--- src/rtl/captura_pixeles.sv ---
// captura_pixeles: captures RGB565 byte pairs from a parallel camera port,
// repacks each pixel into the configured output format and writes it into a
// frame-buffer RAM, one frame per VSYNC period.
module captura_pixeles #(
  parameter  int FORMAT  = 0,    // 0 = RGB332, 1 = RGB444, 2 = RGB565
  parameter  int H_PIX   = 160,  // pixels per stored line
  parameter  int V_LINES = 120,  // lines per stored frame
  parameter  int ADDR_W  = 15,   // RAM address width
  localparam int DW      = (FORMAT == 0) ? 8 : (FORMAT == 1) ? 12 : 16
) (
  input  logic              PCLK,
  input  logic              RST_N,
  input  logic              HREF,
  input  logic              VSYNC,
  input  logic [7:0]        D,
  input  logic              EN,
  output logic [DW-1:0]     DP_RAM_data_in,
  output logic [ADDR_W-1:0] DP_RAM_addr_in,
  output logic              DP_RAM_regW,
  output logic              FRAME_DONE,
  output logic              LINE_ERR,
  output logic [7:0]        FRAME_CNT
);

  // Reject unsupported builds at elaboration time.
  if (FORMAT < 0 || FORMAT > 2) begin : g_bad_format
    $error("captura_pixeles: FORMAT must be 0, 1 or 2");
  end
  if (H_PIX * V_LINES > 2 ** ADDR_W) begin : g_bad_size
    $error("captura_pixeles: H_PIX*V_LINES does not fit in ADDR_W address bits");
  end

  localparam int PIX_W  = $clog2(H_PIX + 1);
  localparam int LINE_W = $clog2(V_LINES + 1);
  localparam int BASE_W = ADDR_W + 1;   // line base may reach H_PIX*V_LINES

  localparam logic [PIX_W-1:0]  PIX_MAX   = PIX_W'(H_PIX);
  localparam logic [LINE_W-1:0] LINE_MAX  = LINE_W'(V_LINES);
  localparam logic [BASE_W-1:0] BASE_STEP = BASE_W'(H_PIX);

  typedef enum logic [1:0] {
    IDLE    = 2'd0,
    ARMED   = 2'd1,
    CAPTURE = 2'd2
  } state_t;

  state_t state, state_next;

  // Registered camera inputs plus one more stage for edge detection.
  logic       href_q, href_qq;
  logic       vsync_q, vsync_qq;
  logic [7:0] d_q;

  logic              phase;    // 0 = expecting byte 0, 1 = expecting byte 1
  logic [7:0]        byte0;    // first byte of the pixel being assembled
  logic [PIX_W-1:0]  pix;      // pixel index within the current line (saturating)
  logic [LINE_W-1:0] line;     // line index within the frame (saturating)
  logic [BASE_W-1:0] base;     // line * H_PIX, kept incrementally

  logic frame_start, frame_stop;
  logic vsync_fall, vsync_rise;
  logic in_cap, byte_hi, line_end, pix_ok, wr_ok;

  logic [15:0]       rgb565;
  logic [DW-1:0]     pix_packed;
  logic [ADDR_W-1:0] wr_addr;
  logic              unused_rgb;

  assign vsync_fall = vsync_qq & ~vsync_q;
  assign vsync_rise = ~vsync_qq & vsync_q;
  assign in_cap     = (state == CAPTURE);
  assign byte_hi    = in_cap & href_q & phase;
  assign line_end   = in_cap & href_qq & ~href_q;
  assign pix_ok     = (pix < PIX_MAX) && (line < LINE_MAX);
  assign wr_ok      = byte_hi & pix_ok;
  assign wr_addr    = ADDR_W'(base + BASE_W'(pix));
  assign rgb565     = {byte0, d_q};
  // Narrow formats drop some colour bits on purpose.
  assign unused_rgb = ^rgb565;

  // Input sampling: every decision below works on these registered copies.
  always_ff @(posedge PCLK or negedge RST_N) begin
    if (!RST_N) begin
      href_q   <= 1'b0;
      href_qq  <= 1'b0;
      vsync_q  <= 1'b0;
      vsync_qq <= 1'b0;
      d_q      <= 8'd0;
    end else begin
      // NOTE: non-blocking so each stage samples the value from before the edge.
      href_q   <= HREF;
      href_qq  <= href_q;
      vsync_q  <= VSYNC;
      vsync_qq <= vsync_q;
      d_q      <= D;
    end
  end

  // Frame state register.
  always_ff @(posedge PCLK or negedge RST_N) begin
    if (!RST_N) state <= IDLE;
    else        state <= state_next;
  end

  // Frame sequencing: arm on blanking, capture from VSYNC fall to VSYNC rise.
  always_comb begin
    // NOTE: defaults first so every path assigns every output and no latch is inferred.
    state_next  = state;
    frame_start = 1'b0;
    frame_stop  = 1'b0;
    case (state)
      IDLE: begin
        if (vsync_q) state_next = ARMED;
      end
      ARMED: begin
        if (vsync_fall && EN) begin
          state_next  = CAPTURE;
          frame_start = 1'b1;
        end
      end
      CAPTURE: begin
        if (vsync_rise) begin
          state_next = ARMED;
          frame_stop = 1'b1;
        end
      end
      default: state_next = IDLE;
    endcase
  end

  // Repack the assembled RGB565 pixel into the output format.
  always_comb begin
    pix_packed = '0;
    case (FORMAT)
      0:       pix_packed = DW'({rgb565[15:13], rgb565[10:8], rgb565[4:3]});
      1:       pix_packed = DW'({rgb565[15:12], rgb565[10:7], rgb565[4:1]});
      default: pix_packed = DW'(rgb565);
    endcase
  end

  // Byte phase, pixel/line position and sticky line-error tracking.
  always_ff @(posedge PCLK or negedge RST_N) begin
    if (!RST_N) begin
      phase    <= 1'b0;
      byte0    <= 8'd0;
      pix      <= '0;
      line     <= '0;
      base     <= '0;
      LINE_ERR <= 1'b0;
    end else if (frame_start) begin
      phase    <= 1'b0;
      pix      <= '0;
      line     <= '0;
      base     <= '0;
      LINE_ERR <= 1'b0;
    end else if (in_cap) begin
      phase <= href_q ? ~phase : 1'b0;
      if (href_q && !phase) byte0 <= d_q;
      if (byte_hi) begin
        if (pix_ok) pix      <= pix + 1'b1;
        else        LINE_ERR <= 1'b1;
      end
      if (line_end) begin
        // Short line or a dangling first byte both flag an error; the
        // dangling byte is simply forgotten when the phase clears.
        if (pix < PIX_MAX || phase) LINE_ERR <= 1'b1;
        pix <= '0;
        if (line < LINE_MAX) begin
          line <= line + 1'b1;
          base <= base + BASE_STEP;
        end
      end
    end else begin
      phase <= 1'b0;
    end
  end

  // RAM write port and frame completion outputs.
  always_ff @(posedge PCLK or negedge RST_N) begin
    if (!RST_N) begin
      DP_RAM_data_in <= '0;
      DP_RAM_addr_in <= '0;
      DP_RAM_regW    <= 1'b0;
      FRAME_DONE     <= 1'b0;
      FRAME_CNT      <= 8'd0;
    end else begin
      DP_RAM_regW <= wr_ok;
      FRAME_DONE  <= frame_stop;
      if (wr_ok) begin
        DP_RAM_data_in <= pix_packed;
        DP_RAM_addr_in <= wr_addr;
      end
      if (frame_stop) FRAME_CNT <= FRAME_CNT + 8'd1;
    end
  end

endmodule

--- config.mk ---
export PLATFORM = asap7
export DESIGN_NAME = captura_pixeles
export DESIGN_NICKNAME = d
export VERILOG_FILES = /design/src/rtl/captura_pixeles.sv
export SDC_FILE = /design/constraint.sdc
export NUM_CORES = 1
export LEC_CHECK = 0
export BUFFER_PORTS_ARGS = -buffer_cell BUFx2_ASAP7_75t_R
export CORE_AREA = 1.2 1.2 11.1 11.3
export CORNER = BC
export DETAILED_ROUTE_END_ITERATION = 7
export DIE_AREA = 0 0 12.3 12.5
export GPL_ROUTABILITY_DRIVEN = 0
export PLACE_DENSITY = 0.85
export SYNTH_ARGS = -nofsm -noshare
export SYNTH_HDL_FRONTEND = slang
export SYNTH_SLANG_ARGS = --single-unit
--- constraint.sdc ---
# times in ps, capacitances in fF
create_clock -name PCLK -period 250 [get_ports PCLK]
set_input_delay 25 -clock PCLK [delete_from_list [all_inputs] [get_ports PCLK]]
set_output_delay 25 -clock PCLK [all_outputs]
set_load 0.5 [all_outputs]
--- asap7_excerpts/config.mk ---
# From asap7/config.mk (excerpt)
# A value set with ?= is a default, which the design's own settings replace.
export DONT_USE_CELLS          = *x1p*_ASAP7* *xp*_ASAP7*
export DONT_USE_CELLS          += SDF* ICG*
export IO_PLACER_H             ?= M4
export IO_PLACER_V             ?= M5
export PLACE_DENSITY ?= 0.60
export MIN_ROUTING_LAYER       ?= M2
export MIN_CLK_ROUTING_LAYER   ?= M4
export MAX_ROUTING_LAYER       ?= M7
--- asap7_excerpts/tech.lef ---
# From asap7/lef/asap7_tech_1x_201209.lef (excerpt)
LAYER M2
  TYPE ROUTING ;
  DIRECTION HORIZONTAL ;
  WIDTH 0.018 ;
  PITCH 0.045 0.036 ;
END M2
LAYER M3
  TYPE ROUTING ;
  DIRECTION VERTICAL ;
  PITCH 0.036 ;
  WIDTH 0.018 ;
END M3
LAYER M4
  TYPE ROUTING ;
  DIRECTION HORIZONTAL ;
  PITCH 0.048 ;
  WIDTH 0.024 ;
END M4
LAYER M5
  TYPE ROUTING ;
  DIRECTION VERTICAL ;
  PITCH 0.048 ;
  WIDTH 0.024 ;
END M5
LAYER M6
  TYPE ROUTING ;
  DIRECTION HORIZONTAL ;
  PITCH 0.064 ;
  WIDTH 0.032 ;
END M6
LAYER M7
  TYPE ROUTING ;
  DIRECTION VERTICAL ;
  PITCH 0.064 ;
  WIDTH 0.032 ;
  TYPE ROUTING ;
  DIRECTION VERTICAL ;
END M7
# From asap7/lef/asap7sc7p5t_28_R_1x_220121a.lef (excerpt)
SITE asap7sc7p5t
  CLASS CORE ;
  SIZE 0.054 BY 0.270 ;
END asap7sc7p5t
--- asap7_excerpts/setRC.tcl ---
# From asap7/setRC.tcl (excerpt)
# Resistance in kohm and capacitance in fF, per um of wire. Final timing uses extracted values instead.
set_layer_rc -layer M2 -resistance 4.62311E-02 -capacitance 1.84542E-01
set_layer_rc -layer M3 -resistance 3.63251E-02 -capacitance 1.53955E-01
set_layer_rc -layer M4 -resistance 2.03083E-02 -capacitance 1.89434E-01
set_layer_rc -layer M5 -resistance 1.93005E-02 -capacitance 1.71593E-01
set_layer_rc -layer M6 -resistance 1.18619E-02 -capacitance 1.76146E-01
set_layer_rc -layer M7 -resistance 1.25311E-02 -capacitance 1.47030E-01
set_wire_rc -signal -resistance 3.23151E-02 -capacitance 1.73323E-01
set_wire_rc -clock -resistance 5.13971E-02 -capacitance 1.44549E-01
--- asap7_excerpts/cells.lib ---
/* Parts of the Liberty data used for synthesis and timing (excerpt, values as in the source).
   Cells: for some kinds of gate, the type with the most total area after synthesis of the first
   run. It also covers part of the worst setup path after synthesis of the first run. Some of that
   path's arcs have their delay table, in full. The other tables are samples, cut to their first
   index points. All files have the units and conditions of the first. Other cells, attributes and
   tables are omitted. */
/* asap7/lib/NLDM/asap7sc7p5t_INVBUF_RVT_FF_nldm_220122.lib.gz */
library (asap7sc7p5t_INVBUF_RVT_FF_nldm_211120) {
  delay_model : table_lookup;
  capacitive_load_unit (1,ff);
  leakage_power_unit : "1pW";
  time_unit : "1ps";
  voltage_unit : "1V";
  nom_temperature : 0;
  nom_voltage : 0.77;
  operating_conditions (PVT_0P77V_0C) {
    process : 1;
    temperature : 0;
    voltage : 0.77;
  }
  lu_table_template (delay_template_7x7_x1) {
    variable_1 : input_net_transition;
    variable_2 : total_output_net_capacitance;
  }
  cell (BUFx2_ASAP7_75t_R) {
    area : 0.0729;
    pin (Y) {
      direction : output;
      function : "A";
      timing () {
        related_pin : "A";
        timing_sense : positive_unate;
        timing_type : combinational;
        cell_fall (delay_template_7x7_x1) {
          index_1 ("5, 10, 20, 40, 80, 160, 320");
          index_2 ("1.44, 2.88, 5.76, 11.52, 23.04, 46.08, 92.16");
          values ( \
            "13.3951, 15.6055, 19.421, 26.363, 39.8217, 66.6058, 120.096", \
            "15.033, 17.2451, 21.0313, 27.9712, 41.4448, 68.2199, 121.71", \
            "18.1586, 20.3794, 24.1683, 31.066, 44.5322, 71.325, 124.821", \
            "22.9131, 25.2633, 29.1814, 36.1697, 49.6531, 76.4239, 129.922", \
            "29.5341, 32.0679, 36.0939, 43.2757, 56.7233, 83.4518, 136.725", \
            "38.7051, 41.5085, 45.8997, 53.2235, 66.7106, 93.3994, 146.873", \
            "51.8613, 55.0698, 59.9474, 67.7138, 81.4166, 108.192, 161.789" \
          );
        }
      }
    }
    pin (A) {
      direction : input;
      capacitance : 0.577042;
    }
  }
  cell (INVx1_ASAP7_75t_R) {
    area : 0.04374;
    leakage_power () {
      value : 32.6162;
    }
    pin (Y) {
      direction : output;
      function : "!A";
    }
    pin (A) {
      direction : input;
      capacitance : 0.683716;
    }
  }
}
/* asap7/lib/NLDM/asap7sc7p5t_OA_RVT_FF_nldm_211120.lib.gz */
library (asap7sc7p5t_OA_RVT_FF_nldm_211120) {
  cell (OA21x2_ASAP7_75t_R) {
    area : 0.10206;
    leakage_power () {
      value : 118.393;
    }
    pin (Y) {
      direction : output;
      function : "(A1 * B) + (A2 * B)";
    }
    pin (A1) {
      direction : input;
      capacitance : 0.618357;
    }
    pin (A2) {
      direction : input;
      capacitance : 0.64849;
    }
    pin (B) {
      direction : input;
      capacitance : 0.636321;
    }
  }
}
/* asap7/lib/NLDM/asap7sc7p5t_SIMPLE_RVT_FF_nldm_211120.lib.gz */
library (asap7sc7p5t_SIMPLE_RVT_FF_nldm_250407) {
  lu_table_template (delay_template_7x7) {
    variable_1 : input_net_transition;
    variable_2 : total_output_net_capacitance;
  }
  power_lut_template (power_template_7x7) {
    variable_1 : input_transition_time;
    variable_2 : total_output_net_capacitance;
  }
  cell (AND2x2_ASAP7_75t_R) {
    area : 0.08748;
    cell_leakage_power : 91.3895;
    leakage_power () {
      value : 91.3895;
    }
    pin (Y) {
      direction : output;
      function : "(A * B)";
    }
    pin (A) {
      direction : input;
      capacitance : 0.565527;
    }
    pin (B) {
      direction : input;
      capacitance : 0.577011;
    }
  }
  cell (OR4x2_ASAP7_75t_R) {
    area : 0.11664;
    pin (Y) {
      direction : output;
      function : "(A) + (B) + (C) + (D)";
      timing () {
        related_pin : "D";
        timing_sense : positive_unate;
        timing_type : combinational;
        cell_fall (delay_template_7x7) {
          index_1 ("5, 10, 20, 40, 80, 160, 320");
          index_2 ("1.44, 2.88, 5.76, 11.52, 23.04, 46.08, 92.16");
          values ( \
            "31.6042, 34.883, 40.1276, 48.715, 63.5289, 91.0191, 144.699", \
            "32.4115, 35.6892, 40.9294, 49.5161, 64.3388, 91.8198, 145.517", \
            "33.878, 37.1541, 42.398, 50.9912, 65.8296, 93.2851, 147.001", \
            "36.5125, 39.7872, 45.0362, 53.6431, 68.4778, 95.9595, 149.639", \
            "40.348, 43.728, 49.1391, 57.9138, 72.9152, 100.441, 154.157", \
            "46.912, 50.4229, 55.989, 64.9699, 80.2001, 108.002, 161.838", \
            "59.0881, 62.8772, 68.7907, 78.2543, 93.878, 121.819, 175.719" \
          );
        }
      }
    }
    pin (A) {
      direction : input;
      capacitance : 0.656953;
    }
    pin (B) {
      direction : input;
      capacitance : 0.61397;
    }
    pin (C) {
      direction : input;
      capacitance : 0.611683;
    }
    pin (D) {
      direction : input;
      capacitance : 0.629715;
    }
  }
  cell (XNOR2x2_ASAP7_75t_R) {
    area : 0.16038;
    cell_leakage_power : 154.365;
    leakage_power () {
      value : 154.365;
    }
    pin (Y) {
      direction : output;
      function : "(A * B) + (!A * !B)";
      internal_power () {
        related_pin : "B";
        rise_power (power_template_7x7) {
          index_1 ("5, 10, 20");
          index_2 ("1.44, 2.88, 5.76");
          values ( \
            "1.28126, 1.30148, 1.31864", \
            "1.26902, 1.28803, 1.30624", \
            "1.2616, 1.28099, 1.29937" \
          );
        }
      }
    }
    pin (A) {
      direction : input;
      capacitance : 1.08224;
    }
    pin (B) {
      direction : input;
      capacitance : 1.01434;
    }
  }
}
/* asap7/lib/NLDM/asap7sc7p5t_SEQ_RVT_FF_nldm_220123.lib */
library (asap7sc7p5t_SEQ_RVT_FF_nldm_220123) {
  lu_table_template (delay_template_7x7) {
    variable_1 : input_net_transition;
    variable_2 : total_output_net_capacitance;
  }
  power_lut_template (passive_power_template_7x1) {
    variable_1 : input_transition_time;
  }
  cell (DFFASRHQNx1_ASAP7_75t_R) {
    area : 0.37908;
    leakage_power () {
      value : 190.671;
    }
    pin (QN) {
      direction : output;
      function : "IQN";
      timing () {
        related_pin : "CLK";
        timing_sense : non_unate;
        timing_type : rising_edge;
        cell_fall (delay_template_7x7) {
          index_1 ("5, 10, 20, 40, 80, 160, 320");
          index_2 ("0.72, 1.44, 2.88, 5.76, 11.52, 23.04, 46.08");
          values ( \
            "36.5224, 40.4407, 46.7566, 56.3899, 71.9257, 99.6584, 153.253", \
            "38.0546, 41.9779, 48.2945, 57.9249, 73.4601, 101.169, 154.744", \
            "40.8568, 44.7739, 51.0991, 60.73, 76.2625, 103.966, 157.508", \
            "45.0069, 48.9207, 55.2367, 64.8754, 80.4174, 108.155, 161.747", \
            "50.5199, 54.4289, 60.7485, 70.3828, 85.9414, 113.695, 167.257", \
            "57.7569, 61.6462, 67.9493, 77.5765, 93.1119, 120.851, 174.49", \
            "66.8251, 70.6945, 76.9778, 86.5942, 102.135, 129.85, 183.41" \
          );
        }
      }
    }
    pin (CLK) {
      direction : input;
      capacitance : 0.503152;
      internal_power () {
        when : "(!D * !RESETN * !SETN * !QN)";
        rise_power (passive_power_template_7x1) {
          index_1 ("5, 10");
          values ( \
            "0.3345, 0.32966" \
          );
        }
      }
    }
    pin (D) {
      direction : input;
      capacitance : 0.623429;
    }
    pin (RESETN) {
      direction : input;
      capacitance : 0.802909;
    }
    pin (SETN) {
      direction : input;
      capacitance : 1.16446;
    }
    ff (IQN,IQNN) {
      clear : "!SETN";
      clocked_on : "CLK";
      next_state : "!D";
      preset : "!RESETN";
    }
  }
}
[The excerpt's cells in the synthesized netlist of the first run]
Instances and area
  DFFASRHQNx1: count 80, area 30.326 sq um
  XNOR2x2: count 23, area 3.689 sq um
  INVx1: count 57, area 2.493 sq um
  AND2x2: count 28, area 2.449 sq um
  OA21x2: count 18, area 1.837 sq um
  BUFx2: count 8, area 0.583 sq um
  OR4x2: count 1, area 0.117 sq um
  types not in the excerpt (30): count 134, area 14.070 sq um
  total: count 349, area 55.564 sq um

[Slew, load and delay along the worst setup path after synthesis of the first run]
OpenSTA, ideal clock, no wires.
Launch
  kind: reg-to-reg
  clock arrival at the launching flip-flop: 0.0 ps
Arc by arc
  DFFASRHQNx1: arc CLK to QN, edges rise to fall, slew at the input 0.0 ps, load 2.92 fF, arc delay 45.3 ps
  OR4x2: arc D to Y, edges fall to fall, slew at the input 27.0 ps, load 4.51 fF, arc delay 41.1 ps
  NAND2x1: arc A to Y, edges fall to rise, slew at the input 20.2 ps, load 1.82 fF, arc delay 15.8 ps
  OR2x2: arc B to Y, edges rise to rise, slew at the input 18.5 ps, load 2.46 fF, arc delay 19.1 ps
  INVx2: arc A to Y, edges rise to fall, slew at the input 10.9 ps, load 5.18 fF, arc delay 10.7 ps
  BUFx2: arc A to Y, edges fall to fall, slew at the input 14.7 ps, load 7.24 fF, arc delay 24.3 ps
  NAND2x1: arc B to Y, edges fall to rise, slew at the input 20.9 ps, load 0.64 fF, arc delay 9.9 ps
  OA21x2: arc B to Y, edges rise to rise, slew at the input 16.0 ps, load 0.62 fF, arc delay 16.8 ps
End of the path
  arrival time: 182.9 ps
  data required time: 235.3 ps
  slack: 52.4 ps

==> summary.txt, run 1 <==
Status
  – Status: complete, no violations

Synthesis
  – Sequential-to-total area share from yosys stat: 54.6%
  – Synthesized instance count: 349
  – Count of different cell masters after synthesis: 37
  – Share of flip-flops with an asynchronous set or reset: between 90% and 100%
  – Synth warnings: 1
  – Average cell area after synthesis: 0.159 um2
  – Summed instance area of the synthesized netlist: 55.6 um2
  – Register bit count reported by yosys: 80
  – Leading register cell type out of synthesis: DFFASRHQNx1_ASAP7_75t_R

Finish
  – Post-route cell area: 68.1 um2
  – Antenna diode count: 0
  – Layout Area Growth over Synthesis: 22.5%
  – Layout Utilization: 71.3%
  – Most common library cell in the layout ignoring fill and taps: BUFx2_ASAP7_75t_R
  – Final standard cell count with taps included and fillers excluded: 591
  – Area of the multi-input gates: approximately 22 um2
  – Flip-flop and latch area: 30.3 um2
  – Share of post-route cells with drive strength above 1: ~37%
  – Most frequent cells in the layout: BUFx2_ASAP7_75t_R, DFFASRHQNx1_ASAP7_75t_R, TIEHIx1_ASAP7_75t_R
  – Number of nets in the layout: 527
  – Filler cell count in the final layout: 465

STA
  – Final setup viols: 0
  – Setup clock skew after layout: roughly 4.7 ps
  – Slew at the pin closest to its max-slew limit: 81.9 ps
  – Part of the cycle the worst path needs: 89.4%
  – Unrepaired setup endpoints after global routing: no
  – Final worst path period need: 224 ps
  – Count of final max-slew check failures: 0
  – Maximum achievable frequency: around 4500 MHz
  – Total negative slack: 0 ps
  – Worst relative slew slack: 74.4%
  – Hold Fails Final Rpt: 0

CTS
  – H-tree depth reported by CTS: 3
  – Clk root buf: BUFx2_ASAP7_75t_R
  – Clock tree from TritonCTS: built
  – Number of sinks on the clock net: 80
  – Post-CTS clock slew at the launch and capture registers of the worst setup and hold paths: 30 ps
  – Total setup buffers inserted after CTS: 0
  – Buffer levels on the longest clock path: 2
  – Total clock buffers created by CTS: 9
  – Clock latency at the later pin of the worst-skew pair: 48 ps

Detailed routing
  – Vias: 3,571
  – Pre-Repair DR Iteration Count: 3
  – DRC errors left: 0
  – Drt total wl: approximately 910 um
  – Post-DR vias/cell: 6.04
  – First DRT Iteration DRCs: 74
  – DRT antenna net count: 0
  – Routed length per instance: 1.54 um

Global route
  – Global route overflow: 0
  – All-layer global routing usage: 7.84%
  – Via count of the first global-routing pass: 3,458
  – Global-route wire length before repair: 1570 um
  – Maximum number of pins on one net before global-route repair: 38

Critical path
  – Category of the critical setup timing path: flip-flop to flip-flop
  – Category of the worst setup path capture point: flip-flop
  – Highest fanout seen on the critical path: 17
  – Cell chain of the critical path: OR4x2 > NAND2x1 > OR2x2 > INVx2 > BUFx6f > NAND2x1 > OA21x2
  – Capture point of the worst reg-to-reg path: DP_RAM_addr_in[1]$_DFFE_PN0P_
  – Data required, critical path: 285 ps
  – Cell with the largest stage delay on the worst path: DFFASRHQNx1_ASAP7_75t_R
  – Startpoint type of the worst setup path: flip-flop
  – Largest stage delay, worst path: 54 ps
  – Reg-to-Reg Start: line[4]$_DFFE_PN0P_
  – Top cell by count, worst path: NAND2x1_ASAP7_75t_R
  – Reg2reg setup slack: 26 ps
  – Arrival time at the worst endpoint: 259 ps
  – Cell count of the worst reg-to-reg path: 7

Place
  – Dpl cells: ~540
  – Half-perimeter wire length after detailed placement: about 640 um
  – Area post-placement: 64.3 um2
  – Port Buffers: 46

Floorplan
  – Height of the die: around 13 um
  – Initial standard-cell utilization of the core: 58.2%
  – Boundary Pins: 47
  – Standard cell core area: 95.5 um2
  – Site Rows: 36
  – Die Area: 154 um2
  – Die W: about 12 um

Min path
  – Min-Delay Path Class: input pin to asynchronous set/reset pin

Power
  – Leakage: 33.3 nW
  – Maximum VDD drop: 5.03 mV
  – Power density relative to cell area: approximately 13,000 nW/um2

Flow run
  – Max-cap viol count: 0
==> Yosys cell counts (2+ instances only) <==
library cell             instances  area, um2
AND2x2_ASAP7_75t_R              28       2.45
AND3x1_ASAP7_75t_R              16       1.40
AND4x1_ASAP7_75t_R               6      0.612
AND5x1_ASAP7_75t_R               2      0.233
AO21x1_ASAP7_75t_R              18       1.57
AOI211x1_ASAP7_75t_R             2      0.350
AOI21x1_ASAP7_75t_R              9       1.05
BUFx2_ASAP7_75t_R                8      0.583
BUFx3_ASAP7_75t_R                2      0.175
BUFx6f_ASAP7_75t_R               2      0.292
DFFASRHQNx1_ASAP7_75t_R         80       30.3
INVx1_ASAP7_75t_R               57       2.49
NAND2x1_ASAP7_75t_R             19       1.66
NOR2x1_ASAP7_75t_R               7      0.612
NOR3x1_ASAP7_75t_R               2      0.321
OA211x2_ASAP7_75t_R              3      0.350
OA21x2_ASAP7_75t_R              18       1.84
OAI21x1_ASAP7_75t_R              7      0.816
OR2x2_ASAP7_75t_R                6      0.525
OR3x1_ASAP7_75t_R                9      0.787
OR4x1_ASAP7_75t_R                3      0.306
OR5x1_ASAP7_75t_R                3      0.350
XNOR2x1_ASAP7_75t_R              2      0.350
XNOR2x2_ASAP7_75t_R             23       3.69
XOR2x2_ASAP7_75t_R               5      0.802
==> area by class of cell <==
type | count | area share, %
Sequential cell | 80 | 44.5
Multi-Input combinational cell | 197 | 31.6
Timing Repair Buffer | 87 | 9.68
Tie cell | 80 | 5.14
Inverter | 59 | 3.85
Tap cell | 72 | 3.08
Clock buffer | 11 | 1.41
Clock inverter | 5 | 0.685
==> logic make-up after synthesis <==
family / after synthesis / synth area share, %
flip-flops: 80 / 54.6
AO/OA/AOI/OAI: 60 / 11.7
adder cells (fa/ha/maj): 1 / 0.236
XOR/XNOR: 30 / 8.71
other: 1 / 0.0787
AND/OR/NAND/NOR: 106 / 18.1
buffers and inverters: 71 / 6.61
==> sequential cells by signal, summed over array words and instances (netlist names) <==
signal	cells
LINE_ERR	1
FRAME_DONE	1
DP_RAM_addr_in	15
DP_RAM_regW	1
phase	1
href_q	1
pix	8
FRAME_CNT	8
state	2
line	7
DP_RAM_data_in	8
base	10
vsync_q	1
vsync_qq	1
byte0	6
href_qq	1
d_q	8
==> power by group <==
group / total (mW) / internal (mW) / switching, mW
registers: 0.434 / 0.387 / 0.0472
logic: 0.194 / 0.106 / 0.0888
clock network: 0.276 / 0.0961 / 0.180
==> stage by stage <==
step / worst slack (ps) / power (mW) / hold WS (ps)
floorplan: 52.4 / 0.585 / 8.10
global placement: 37.2 / 0.623 / 26.0
detailed placement: 31.6 / 0.627 / 26.1
CTS: 26.8 / 0.905 / 3.85
global route: 19.1 / 0.937 / 2.91
finish: 26.4 / 0.905 / 5.10
==> worst max path at each step <==
stage                              from                       endpoint  slack (ps)  cells after the start
global placement    line[4]$_DFFE_PN0P_  DP_RAM_data_in[5]$_DFFE_PN0P_          37                      7
CTS                 line[4]$_DFFE_PN0P_  DP_RAM_addr_in[1]$_DFFE_PN0P_          27                      7
global route        line[3]$_DFFE_PN0P_  DP_RAM_addr_in[1]$_DFFE_PN0P_          19                      7
floorplan           line[4]$_DFFE_PN0P_  DP_RAM_addr_in[0]$_DFFE_PN0P_          52                      7
finish              line[4]$_DFFE_PN0P_  DP_RAM_addr_in[1]$_DFFE_PN0P_          26                      7
detailed placement  line[4]$_DFFE_PN0P_  DP_RAM_data_in[2]$_DFFE_PN0P_          32                      7
==> layer usage <==
layer	GRT usage [%]	share of wire [%]	wire, um	vias up
M1	-	-	-	1363
M2	16.3	33	301	1959
M3	16.7	52	478	215
M4	2.53	11	97	34
M5	2.68	3.7	34	0
M6	0	0	0	0
M7	0	0	0	-
==> repair_timing <==
item,CTS,global route
setup endpoints to repair,0,0
hold buffers,32,0
resized for setup,0,0
endpoints found under the hold margin,32,0
==> critical path: cells and delay by family, from the launching register on <==
family	cells	cell delay [ps]
buffers and inverters	2	47
AO/OA/AOI/OAI	1	17
AND/OR/NAND/NOR	4	89
flip-flops	1	54
No activity file was read; power rests on OpenSTA's default activity.
==> inputs of run 2 (changes only) <==
--- a/config.mk
+++ b/config.mk
@@ -6,12 +6,14 @@
 export NUM_CORES = 1
 export LEC_CHECK = 0
 export BUFFER_PORTS_ARGS = -buffer_cell BUFx2_ASAP7_75t_R
-export CORE_AREA = 1.2 1.2 11.1 11.3
+export CORE_AREA = 1.2 1.2 12.9 9.7
 export CORNER = BC
+export CTS_CLUSTER_DIAMETER = 20
 export DETAILED_ROUTE_END_ITERATION = 7
-export DIE_AREA = 0 0 12.3 12.5
+export DIE_AREA = 0 0 14.1 10.9
 export GPL_ROUTABILITY_DRIVEN = 0
 export PLACE_DENSITY = 0.85
+export RECOVER_POWER = 50
 export SYNTH_ARGS = -nofsm -noshare
 export SYNTH_HDL_FRONTEND = slang
 export SYNTH_SLANG_ARGS = --single-unit
==> summary.txt, run 2 (synthesized netlist as in run 1, its figures left out) <==
Power
  – Sequential share of power: 43.5% (-4.5 points)
  – Share of total power in the clock network: 37.0% (+6.5 points)
  – Power density relative to cell area: 14,700 nW/um2 (+10%)
  – Post-layout power: 1.00 mW (+10%)
  – Leakage: 33.7 nW (+1.3%)
  – Power dissipated by switching net loads: 0.303 mW (-4.3%)
  – Maximum VDD drop: 4.11 mV (-18%)
  – Switching Fraction: 30.3% (-4.7 points)
  – Internal cell power: 0.697 mW (+18%)
  – Share of total power in combinational logic: 19.5% (-2.0 points)

Floorplan
  – Initial standard-cell utilization of the core: 59.1% (+0.92 points)
  – Height of the die: 10.9 um (-13%)
  – Site Rows: 30 (-17%)
  – Die Area: 154 um2 (about the same)
  – Boundary Pins: 47 (unchanged)
  – Standard cell core area: 94.0 um2 (-1.6%)
  – Die W: 14.1 um (+15%)

Critical path
  – Startpoint type of the worst setup path: flip-flop
  – Data required, critical path: 284 ps (about the same)
  – Category of the critical setup timing path: flip-flop to flip-flop
  – Highest fanout seen on the critical path: 15 (-2)
  – Arrival time at the worst endpoint: 257 ps (about the same)
  – Category of the worst setup path capture point: flip-flop

STA
  – Maximum achievable frequency: 4490 MHz (+0.32%)
  – Post-Route Hold Slack: -1.44 ps (-6.54 ps)
  – Hold Fails Final Rpt: 2 (+2)
  – Worst relative slew slack: 63.6% (-11 points)
  – Setup clock skew after layout: 3.14 ps (-1.59 ps)
  – Final worst path period need: 223 ps (-0.724 ps)
  – Total negative slack: 0 ps (unchanged)
  – Unrepaired setup endpoints after global routing: no
  – Final setup viols: 0 (unchanged)
  – Count of final max-slew check failures: 0 (unchanged)
  – Slew at the pin closest to its max-slew limit: 116 ps (+34.6 ps)
  – Part of the cycle the worst path needs: 89.2% (-0.29 points)

Finish
  – Antenna diode count: 0 (unchanged)
  – Register ranked first by flip-flop count: DP_RAM_addr_in
  – Number of flip-flops under the largest register name: 15 (unchanged)
  – Most frequent cells in the layout: DFFASRHQNx1_ASAP7_75t_R, TIEHIx1_ASAP7_75t_R, BUFx2_ASAP7_75t_R
  – Share of post-route cells with drive strength above 1: 37.1% (-0.24 points)
  – Filler cell count in the final layout: 451 (-3.0%)
  – Layout Area Growth over Synthesis: 22.7%
  – Largest registers: DP_RAM_addr_in x15, base x10
  – Final standard cell count with taps included and fillers excluded: 577 (-2.4%)
  – Number of nets in the layout: 525 (-0.38%)

Global route
  – All-layer global routing usage: 7.75% (-0.085 points)
  – Via count of the first global-routing pass: 3,314 (-4.2%)
  – M4 track demand over resource in global routing: 3.81% (+1.3 points)
  – Most heavily used metal layer in global routing: M2
  – Global route overflow: 0 (unchanged)
  – M3 usage: 15.3% (-1.5 points)
  – Maximum number of pins on one net before global-route repair: 38 (unchanged)
  – M2 capacity usage during global routing: 17.1% (+0.80 points)
  – Global-route wire length before repair: 1530 um (-2.6%)

CTS
  – Buffer levels on the longest clock path: 2 (unchanged)
  – Clock tree from TritonCTS: built
  – Total setup buffers inserted after CTS: 0 (unchanged)
  – Clk root buf: BUFx4_ASAP7_75t_R
  – H-tree depth reported by CTS: 3 (unchanged)
  – Post-CTS clock slew at the launch and capture registers of the worst setup and hold paths: 18 ps (-12 ps)
  – Clock latency at the later pin of the worst-skew pair: 48 ps (about the same)
  – Total clock buffers created by CTS: 9 (unchanged)
  – Number of sinks on the clock net: 80 (unchanged)

Min path
  – Min-Delay Path Class: input pin to asynchronous set/reset pin

Detailed routing
  – Vias: 3,525 (-1.3%)
  – Drt total wl: 906 um (-0.55%)
  – First DRT Iteration DRCs: 91 (+23%)
  – DRC errors left: 0 (unchanged)
  – Routed length per instance: 1.57 um (+1.9%)
  – Post-DR vias/cell: 6.11 (+1.1%)
  – DRT antenna net count: 0 (unchanged)
  – Pre-Repair DR Iteration Count: 3 (unchanged)

Place
  – Half-perimeter wire length after detailed placement: 653 um (+2.0%)
  – Dpl cells: 530 (-2.4%)
  – Port Buffers: 46 (unchanged)

Flow run
  – Max-cap viol count: 0 (unchanged)

Status
  – Status: finished, violations left
  – Failing checks: hold timing
## run 2: cell type report
class | count | area (um2) | share of cell area, %
sequential | 80 | 30.3 | 44.5
tie | 80 | 3.50 | 5.13
inverter | 59 | 2.62 | 3.85
clock buffer | 14 | 1.92 | 2.82
clock inverter | 2 | 0.190 | 0.278
tap | 60 | 1.75 | 2.57
timing repair buffer | 85 | 6.34 | 9.30
multi-input combinational | 197 | 21.5 | 31.6
## run 2: power groups by stage
| stage | clock [mW] | combinational, mW | sequential, mW |
|---|---|---|---|
| after global placement | 0 | 0.182 | 0.443 |
| final | 0.370 | 0.195 | 0.435 |
| after global routing | 0.387 | 0.206 | 0.438 |
| after floorplan | 0 | 0.157 | 0.428 |
| after detailed placement | 0 | 0.184 | 0.444 |
| after CTS | 0.372 | 0.195 | 0.434 |
## run 2: path summary, 6_finish.rpt
check                                    start                            end  slack (ps)  cells past startpoint
setup / recovery           line[3]$_DFFE_PN0P_  DP_RAM_addr_in[1]$_DFFE_PN0P_          27                      7
hold / removal                           RST_N  DP_RAM_addr_in[8]$_DFFE_PN0P_          -1                      2
setup reg to reg           line[3]$_DFFE_PN0P_  DP_RAM_addr_in[1]$_DFFE_PN0P_          27                      7
hold reg to reg               d_q[1]$_DFF_PN0_           byte0[1]$_DFFE_PN0P_          33                      1
max in group asynchronous                RST_N             pix[7]$_DFFE_PN0P_         158                      3
min in group PCLK                         D[4]               d_q[4]$_DFF_PN0_          10                      4
## run 2: metrics by stage
stage	util (%)	setup slack [ps]	area [um2]
floorplan	-	52.4	59.0
global placement	67.9	36.8	63.9
detailed placement	67.9	34.3	63.9
CTS	72.6	32.0	68.3
global route	72.5	20.6	68.2
finish	72.5	27.1	68.2
## run 2: routing by layer
metal	vias up	wire length, um	share of wire [%]
M1	1360	-	-
M2	1931	322	36
M3	200	457	50
M4	34	102	11
M5	0	23	2.5
M6	0	0	0
M7	-	0	0
## run 2: timing repair
item | in CTS | in global routing
hold buffers | 31 | 0
endpoints found under the hold margin | 21 | 0
gates resized for setup | 0 | 0
## run 2: critical path, cell delays in order (launching register included)
cell and delay (ps):
DFFASRHQNx1_ASAP7_75t_R 52, OR4x2_ASAP7_75t_R 42, NAND2x1_ASAP7_75t_R 18, OR2x2_ASAP7_75t_R 19, INVx2_ASAP7_75t_R 21, BUFx6f_ASAP7_75t_R 26
NAND2x1_ASAP7_75t_R 9, OA21x2_ASAP7_75t_R 17
